<file path="config.mk">
export PLATFORM = asap7
export DESIGN_NAME = sdram_vga_rd_buf
export DESIGN_NICKNAME = d
export VERILOG_FILES = /design/src/rtl/sdram_vga_rd_buf.sv
export SDC_FILE = /design/constraint.sdc
export NUM_CORES = 2
export LEC_CHECK = 0
export BUFFER_PORTS_ARGS = -buffer_cell BUFx2_ASAP7_75t_R
export CAP_MARGIN = 25
export CELL_PAD_IN_SITES_DETAIL_PLACEMENT = 1
export CELL_PAD_IN_SITES_GLOBAL_PLACEMENT = 2
export CORE_MARGIN = 1
export CORE_UTILIZATION = 46
export CORNER = TC
export CTS_CLUSTER_DIAMETER = 40
export DETAILED_ROUTE_END_ITERATION = 6
export PLACE_DENSITY_LB_ADDON = 0.1
export SYNTH_ARGS = -nofsm -noshare
export SYNTH_HDL_FRONTEND = slang
export SYNTH_SLANG_ARGS = --single-unit
</file>
<file path="constraint.sdc">
# times in ps, capacitances in fF
create_clock -name Sys_clk -period 1110 [get_ports Sys_clk]
set_clock_uncertainty 15 [all_clocks]
set_input_delay 0 -clock Sys_clk [delete_from_list [all_inputs] [get_ports Sys_clk]]
set_output_delay 0 -clock Sys_clk [all_outputs]
set_load 1 [all_outputs]
</file>
<file path="src/rtl/sdram_vga_rd_buf.sv">
// Read-side prefetch buffer: issues fixed-length SDRAM read bursts over a linear
// frame region and serves the returned pixels to VGA through a FWFT FIFO.
module sdram_vga_rd_buf #(
  parameter int unsigned DATA_WIDTH  = 8,
  parameter int unsigned DEPTH       = 512,
  parameter int unsigned BURST_LEN   = 64,
  parameter int unsigned ADDR_WIDTH  = 24,
  parameter int unsigned BASE_ADDR   = 0,
  parameter int unsigned FRAME_WORDS = 307200
) (
  input  logic                      Sys_clk,
  input  logic                      Rst_n,
  input  logic                      sdram_init_done,
  input  logic                      frame_start,
  output logic                      rd_req,
  output logic [ADDR_WIDTH-1:0]     rd_addr,
  input  logic                      rd_ack,
  input  logic                      rd_data_valid,
  input  logic [DATA_WIDTH-1:0]     rd_data,
  input  logic                      SDRAM_FIFO_RD_EN,
  output logic [DATA_WIDTH-1:0]     SDRAM_FIFO_RD_DATA,
  output logic [$clog2(DEPTH):0]    fifo_cnt,
  output logic                      underflow,
  output logic                      overflow
);

  localparam int unsigned PtrW  = $clog2(DEPTH);
  localparam int unsigned CntW  = PtrW + 1;
  localparam int unsigned BeatW = $clog2(BURST_LEN + 1);

  localparam logic [ADDR_WIDTH-1:0] BaseAddr = ADDR_WIDTH'(BASE_ADDR);
  localparam logic [ADDR_WIDTH-1:0] LastAddr = ADDR_WIDTH'(BASE_ADDR + FRAME_WORDS - BURST_LEN);
  localparam logic [ADDR_WIDTH-1:0] AddrStep = ADDR_WIDTH'(BURST_LEN);
  localparam logic [CntW-1:0]       FullCnt  = CntW'(DEPTH);
  localparam logic [CntW-1:0]       BurstCnt = CntW'(BURST_LEN);
  localparam logic [BeatW-1:0]      LastBeat = BeatW'(BURST_LEN - 1);

  typedef enum logic [1:0] {StIdle, StReq, StWait} state_e;

  state_e                  state_q, state_d;
  logic                    rd_req_q, rd_req_d;
  logic [ADDR_WIDTH-1:0]   rd_addr_q, rd_addr_d, next_addr;
  logic [BeatW-1:0]        beat_q, beat_d;
  logic                    discard_q, discard_d;
  logic [PtrW-1:0]         wr_ptr_q, rd_ptr_q;
  logic [CntW-1:0]         cnt_q;
  logic                    underflow_q, overflow_q;
  logic [DATA_WIDTH-1:0]   mem [DEPTH];

  logic fifo_empty, fifo_full, room_ok, push_req, push, pop;

  assign fifo_empty = (cnt_q == '0);
  assign fifo_full  = (cnt_q == FullCnt);
  // Space for a whole burst is reserved before requesting, so a compliant
  // controller never overflows the FIFO.
  assign room_ok    = (FullCnt - cnt_q) >= BurstCnt;
  assign push_req   = (state_q == StWait) && rd_data_valid && !discard_q && !frame_start;
  assign push       = push_req && !fifo_full;
  assign pop        = SDRAM_FIFO_RD_EN && !fifo_empty && !frame_start;
  assign next_addr  = (rd_addr_q == LastAddr) ? BaseAddr : rd_addr_q + AddrStep;

  always_comb begin
    state_d   = state_q;
    rd_addr_d = rd_addr_q;
    beat_d    = beat_q;
    discard_d = discard_q;
    if (frame_start) rd_addr_d = BaseAddr;
    unique case (state_q)
      StIdle: begin
        if (sdram_init_done && !frame_start && room_ok) state_d = StReq;
      end
      StReq: begin
        if (rd_ack) begin
          state_d   = StWait;
          beat_d    = '0;
          discard_d = frame_start;
        end else if (frame_start) begin
          state_d = StIdle;
        end
      end
      StWait: begin
        if (frame_start) discard_d = 1'b1;
        if (rd_data_valid) begin
          beat_d = beat_q + 1'b1;
          if (beat_q == LastBeat) begin
            state_d   = StIdle;
            discard_d = 1'b0;
            // A flushed burst leaves the address parked at the frame base.
            if (!discard_q && !frame_start) rd_addr_d = next_addr;
          end
        end
      end
      default: state_d = StIdle;
    endcase
    rd_req_d = (state_d == StReq);
  end

  always_ff @(posedge Sys_clk or negedge Rst_n) begin
    if (!Rst_n) begin
      state_q   <= StIdle;
      rd_req_q  <= 1'b0;
      rd_addr_q <= BaseAddr;
      beat_q    <= '0;
      discard_q <= 1'b0;
    end else begin
      state_q   <= state_d;
      rd_req_q  <= rd_req_d;
      rd_addr_q <= rd_addr_d;
      beat_q    <= beat_d;
      discard_q <= discard_d;
    end
  end

  always_ff @(posedge Sys_clk or negedge Rst_n) begin
    if (!Rst_n) begin
      wr_ptr_q    <= '0;
      rd_ptr_q    <= '0;
      cnt_q       <= '0;
      underflow_q <= 1'b0;
      overflow_q  <= 1'b0;
    end else if (frame_start) begin
      wr_ptr_q    <= '0;
      rd_ptr_q    <= '0;
      cnt_q       <= '0;
      underflow_q <= 1'b0;
      overflow_q  <= 1'b0;
    end else begin
      if (push) wr_ptr_q <= wr_ptr_q + 1'b1;
      if (pop)  rd_ptr_q <= rd_ptr_q + 1'b1;
      if (push && !pop)      cnt_q <= cnt_q + 1'b1;
      else if (pop && !push) cnt_q <= cnt_q - 1'b1;
      if (SDRAM_FIFO_RD_EN && fifo_empty) underflow_q <= 1'b1;
      if (push_req && fifo_full)          overflow_q  <= 1'b1;
    end
  end

  always_ff @(posedge Sys_clk) begin
    if (push) mem[wr_ptr_q] <= rd_data;
  end

  assign rd_req             = rd_req_q;
  assign rd_addr            = rd_addr_q;
  assign SDRAM_FIFO_RD_DATA = fifo_empty ? '0 : mem[rd_ptr_q];
  assign fifo_cnt           = cnt_q;
  assign underflow          = underflow_q;
  assign overflow           = overflow_q;

endmodule

</file>
# == Word level (Yosys, flattened, before mapping) ==
# Memories as Yosys holds them, arrays and structs flattened.
# Cells that the tools add are included.
# totals
regBits,65
ram_bits,4096
output_inout_bits,45
elab_cells,90
memories,1
# op_classes
add_sub_neg,7
order_cmp,1
n_eq_ne,8
mux,34
reduce_logical,29
# memory_table
name,words,width,rd,rd_clocked_by_memory_dff,write_ports,line_no,source
mem,512,8,1,0,1,48,logic [DATA_WIDTH-1:0] mem [DEPTH];
# ops
cell,count
two-way mux 24 bit,6
two-way mux 9 bit,4
two-way mux 10 bit,3
adder 24 x 7 -> 24 bit (second input constant),1
equality test 24 x 19 -> 1 bit (second input constant),1
adder 9 x 1 -> 9 bit (second input constant),2
two-way mux 7 bit,2
one-hot mux 7 bit (2 select lines),1
logical AND 1 bit,13
adder 10 x 1 -> 10 bit (second input constant),1
equality test 10 bit (second input constant),1
greater-or-equal comparator 10 x 7 -> 1 bit (second input constant),1
zero test 10 bit,1
two-way mux 1 bit,10
two-way mux 2 bit,5
nonzero test 2 bit,5
subtractor 10 x 1 -> 10 bit (second input constant),1
subtractor 10 bit (first input constant),1
two-way mux 8 bit,1
adder 7 x 1 -> 7 bit (second input constant),1
equality test 7 x 6 -> 1 bit (second input constant),1
zero test 1 bit,6
one-hot mux 2 bit (3 select lines),1
equality test 2 x 1 -> 1 bit (second input constant),2
7 further kinds,8

# == Logic depth before layout (Yosys ltp) ==
# depth
depth_word,10
ltp_mapped,14

# == Least setup slack after synthesis ==
# No wires, ideal clock.
# synth_timing
path_kind,reg2reg
start,"register rd_addr_q[8], in the netlist rd_addr[8]"
end,"register rd_addr_q[23], in the netlist rd_addr[23]"
setup_ps,18.8
arrival_time_ps,406.3
path_slack_ps,670.0
path_stages_with_launch,10
path_cell_list,DFFASRHQNx1 OR4x1 OR3x1 OR3x1 OR3x1 OR4x1 OR3x1 NOR2x1 AND4x1 AO21x2
# synth_between
elab_chain_cells,6
# synth_rtl
item,line_no,source
from (decl),42,"logic [ADDR_WIDTH-1:0] rd_addr_q, rd_addr_d, next_addr;"
from (signal assigned),102,rd_addr_q <= BaseAddr;
from (signal assigned),108,rd_addr_q <= rd_addr_d;
adder 24 x 7 -> 24 bit / equality test 24 x 19 -> 1 bit (equally long branches),60,assign next_addr = (rd_addr_q == LastAddr) ? BaseAddr : rd_addr_q + AddrStep;
two-way mux 24 bit *,60,
two-way mux 24 bit *,89,if (!discard_q && !frame_start) rd_addr_d = next_addr;
two-way mux 24 bit *,85,if (beat_q == LastBeat) begin
two-way mux 24 bit *,83,if (rd_data_valid) begin
two-way mux 24 bit *,68,unique case (state_q)
named net rd_addr_d[23],42,
# Mark *: on every way through the listed nets, which the timed path passes. The rest lies on a longest branch.
# A chain may end at the register's enable or synchronous reset.

# == Worst setup path in the final report ==
# layout_timing
start,register rd_ptr_q[0]
end,output SDRAM_FIFO_RD_DATA[3]
# layout_between
elab_chain_cells,2
# layout_rtl
item,line_no,source
from (decl),45,"logic [PtrW-1:0] wr_ptr_q, rd_ptr_q;"
from (signal assigned),129,if (pop) rd_ptr_q <= rd_ptr_q + 1'b1;
memory (512 x 8 bit),--,
two-way mux 8 bit,143,assign SDRAM_FIFO_RD_DATA = fifo_empty ? '0 : mem[rd_ptr_q];
to (decl),21,"output logic [DATA_WIDTH-1:0] SDRAM_FIFO_RD_DATA,"
# Every way passes these cells.

==> impl_metrics.py <==
metrics = {
    "run_status": {
        "run_status": "finished, violations left",
        "failed_checks": "max-slew violations",
    },
    "floorplan": {
        "rows": 289,
        "dieArea_um2": 6420,
        "initial_core_util_pct": 46.1,
        "dieWidth_um": 80.2,
        "die_y_um": 80.2,
        "coreArea_um2": 6090,
        "ios": 60,
    },
    "worst_setup_path": {
        "crit_family": "compound AO/OA/AOI/OAI gates",
        "required_ps": 1095,
        "rrSetupSlack_ps": 396,
        "crit_path_max_incr_delay_ps": 103,
        "critPathBufInv": 4,
        "critPathSlowestCell": "DFFASRHQNx1",
        "critPathKind": "flip-flop to primary output",
        "reg2reg_depth": 8,
        "crit_chain": "BUFx6f -> INVx11 -> BUFx6f -> OA211x2 -> OR4x1 -> AO221x1 -> OA21x2 -> AO32x1 -> AO32x1 -> AO21x1 -> BUFx2",
        "r2r-end": "mem[426][0]$_DFFE_PP_",
        "worstReg2RegStart": "fifo_cnt[0]$_DFFE_PN0P_",
        "worstPathArrival_ps": 985,
        "endpoint_kind": "primary output",
        "cp-start-kind": "flip-flop",
        "critical_path.max_fanout": 86,
    },
    "placed_design": {
        "place_worst_setup_slack_ps": 326,
        "gp_congestion": 0.574,
        "port_buffers": 59,
        "dp_hpwl_mm": 46.2,
    },
    "global_route": {
        "grt_max_degree": 134,
        "grt_pass1_vias": 165000,
        "overflow": 0,
        "grt_usage_pct": 13.8,
        "grt_pass1_wl_mm": 108,
    },
    "clocking": {
        "ctsHoldBuffers": 135,
        "clk_pin_slew_worst_paths_ps": 17,
        "cts.path.max_buffers": 4,
        "htreeDepth": 4,
        "cts_tree": "built",
        "clock_sinks": 4160,
        "cts_buffers": 234,
        "clock_latency_ps": 143,
        "postCtsSetupRepairBufs": 0,
        "cts_root_buf": "BUFx16f",
    },
    "logic_synthesis": {
        "synthTopCellsByArea": "DFFHQNx1, AO21x1, NOR2x1",
        "yosysTopAreaCell": "DFFHQNx1",
        "async_reset_ff_share_pct": 1.54,
        "ys_seq_area_share_pct": 43.4,
        "synthesis.area_um2": 2810,
        "synth_top_area_share_pct": 42.5,
        "syn-mean-instance-area_um2": 0.125,
        "synth-seq-cells": 4160,
        "synthFlopType": "DFFHQNx1",
        "synth_cell_types": 43,
        "synth.yosys.warnings": 1,
        "synthCells": 22500,
    },
    "timing": {
        "finalCritPeriodShare_pct": 90.1,
        "timing.fmax_mhz": 1000,
        "drv_slew": 64,
        "fin_crit_ps": 1000,
        "hold_violations": 0,
        "finalWorstSetupSlack_ps": 110,
        "rsz0062_at_grt": "false",
        "worst_pin_slew_ps": 375,
        "slew_headroom_pct": -17.1,
        "setup_tns_ps": 0,
        "setup-violations-final": 0,
    },
    "power_and_ir_drop": {
        "cell_internal_pwr_w": 0.00771,
        "sequentialPowerShare_pct": 41.9,
        "p_clk_share_pct": 38.3,
        "comb_power_share_pct": 19.9,
        "swShare_pct": 27.6,
        "peakVddDrop_mv": 2.20,
        "powerDensity_nw_per_um2": 3710,
        "switchingPower_w": 0.00294,
        "p_leak_nw": 2810,
    },
    "detailed_routing": {
        "vias": 192000,
        "drt_pass1_iterations": 6,
        "ant_nets": 0,
        "wl_per_cell_um": 3.43,
        "drcViolationCount": 0,
        "wirelength_mm": 77.2,
        "vias_per_cell": 8.53,
        "first_iter_violations": 4057,
    },
    "layout": {
        "antennaDiodeCount": 0,
        "syn_to_final_growth_pct": 2.18,
        "final_nets": 21300,
        "layout-drive-gt1-share_pct": 16.8,
    },
    "worst_hold_path": {
        "min_path_type": "input pin to flip-flop",
        "min_to": "mem[24][1]$_DFFE_PP_",
        "min_path_cells": 9,
        "hp-start": "rd_data[1]",
    },
    "flow_run": {
        "cap_violations": 0,
    },
}
[cell families after synthesis]
group	after synthesis	synth area share (%)
flops	4160	43.4
buf+inv	3949	8.40
other cells	1	0.00156
fa+ha+maj	1	0.00467
compound gates	6635	23.3
simple gates	7689	24.8
xor+xnor	19	0.108
[tightest hold or removal path, stage by stage]
cell    delay (ps)
BUFx2           13
BUFx2           16
BUFx2           16
BUFx2           16
BUFx8           20
BUFx2           17
BUFx8           25
BUFx8           44
AO21x1          26
[worst max-delay path by stage]
stage                                 start               endpoint  slack (ps)  depth (start not counted)
floorplan              rd_addr[8]$_DFF_PN0_  rd_addr[23]$_DFF_PN0_         670                          9
global placement    rd_ptr_q[1]$_DFFE_PN0P_  SDRAM_FIFO_RD_DATA[1]         324                         11
detailed placement  rd_ptr_q[1]$_DFFE_PN0P_  SDRAM_FIFO_RD_DATA[1]         326                         11
CTS                 rd_ptr_q[1]$_DFFE_PN0P_  SDRAM_FIFO_RD_DATA[1]         142                         11
global route        rd_ptr_q[0]$_DFFE_PN0P_  SDRAM_FIFO_RD_DATA[2]         123                         13
finish              rd_ptr_q[0]$_DFFE_PN0P_  SDRAM_FIFO_RD_DATA[3]         110                         11
[layer usage]
metal / routed length, um / track usage [%]
M7: 0 / 0
M6: 12 / 0
M5: 1290 / 1.55
M4: 5940 / 2.42
M3: 37600 / 28.8
M2: 32300 / 34.2
[final cells by class]
cell class	instances	area (um2)
multi-input combinational	14300	1360
tap	1014	29.6
tie	64	2.80
clock buffer	390	124
fill	38400	3220
timing repair buffer	459	48.9
sequential	4160	1220
clock inverter	32	2.68
inverter	2043	89.7
[state kept, by name, indices dropped and copies added (netlist names)]
name,flops
beat_q,7
discard_q,1
fifo_cnt,10
mem,4096
overflow,1
rd_addr,24
rd_ptr_q,9
state_q,2
underflow,1
wr_ptr_q,9
[metrics by stage]
step | util [%] | instances | total power [W] | cell area, um2 | hold WS, ps
final | 47.1 | 22500 | 0.0107 | 2870 | 40.5
after CTS | 47.1 | 22500 | 0.0107 | 2870 | 0.453
after detailed placement | 44.8 | 21900 | 0.00668 | 2730 | 10.1
after global placement | 44.8 | 21900 | 0.00668 | 2730 | 11.1
after global routing | 47.1 | 22500 | 0.0109 | 2870 | 29.4
after floorplan | - | 22500 | 0.00635 | 2810 | -36.2
[cells in the final DEF, fill, tap and decap left out, types with 64 or more instances in the layout]
cell         instances
AND3x1             148
DFFASRHQNx1         64
AND2x2             139
AND2x4             110
NAND2x1           2192
OR3x1              300
OA211x2           2025
OR4x1              279
NOR2x1            4185
BUFx3              162
BUFx24             237
AO221x1             93
BUFx6f              74
INVx1             2037
TIEHIx1             64
NOR2x2             189
AO21x1            4246
BUFx2              222
OR5x1               84
DFFHQNx1          4096
OA21x2             114
[power groups by stage]
stage | logic [W] | clock network [W] | registers (W)
2_1_floorplan | 0.00176 | 0 | 0.00459
3_3_place_gp | 0.00208 | 0 | 0.00461
3_5_place_dp | 0.00208 | 0 | 0.00461
4_1_cts | 0.00210 | 0.00411 | 0.00447
5_1_grt | 0.00219 | 0.00423 | 0.00445
6_report | 0.00212 | 0.00408 | 0.00446
[cell usage after synthesis (all sizes together) (19+ instances only)]
master        n
OA211      2025
INV        2043
OA33         38
OAI21        21
NOR2       4374
XNOR2        19
NAND2      2192
DFFHQN     4096
OA21        114
OR4         279
OR2          34
AND4         22
OR3         300
BUF        1906
AO221        93
DFFASRHQN    64
OR5          84
AO21       4247
AND2        249
AND3        148
AO22         22
AO33         31
No activity file was read; power rests on OpenSTA's default activity.
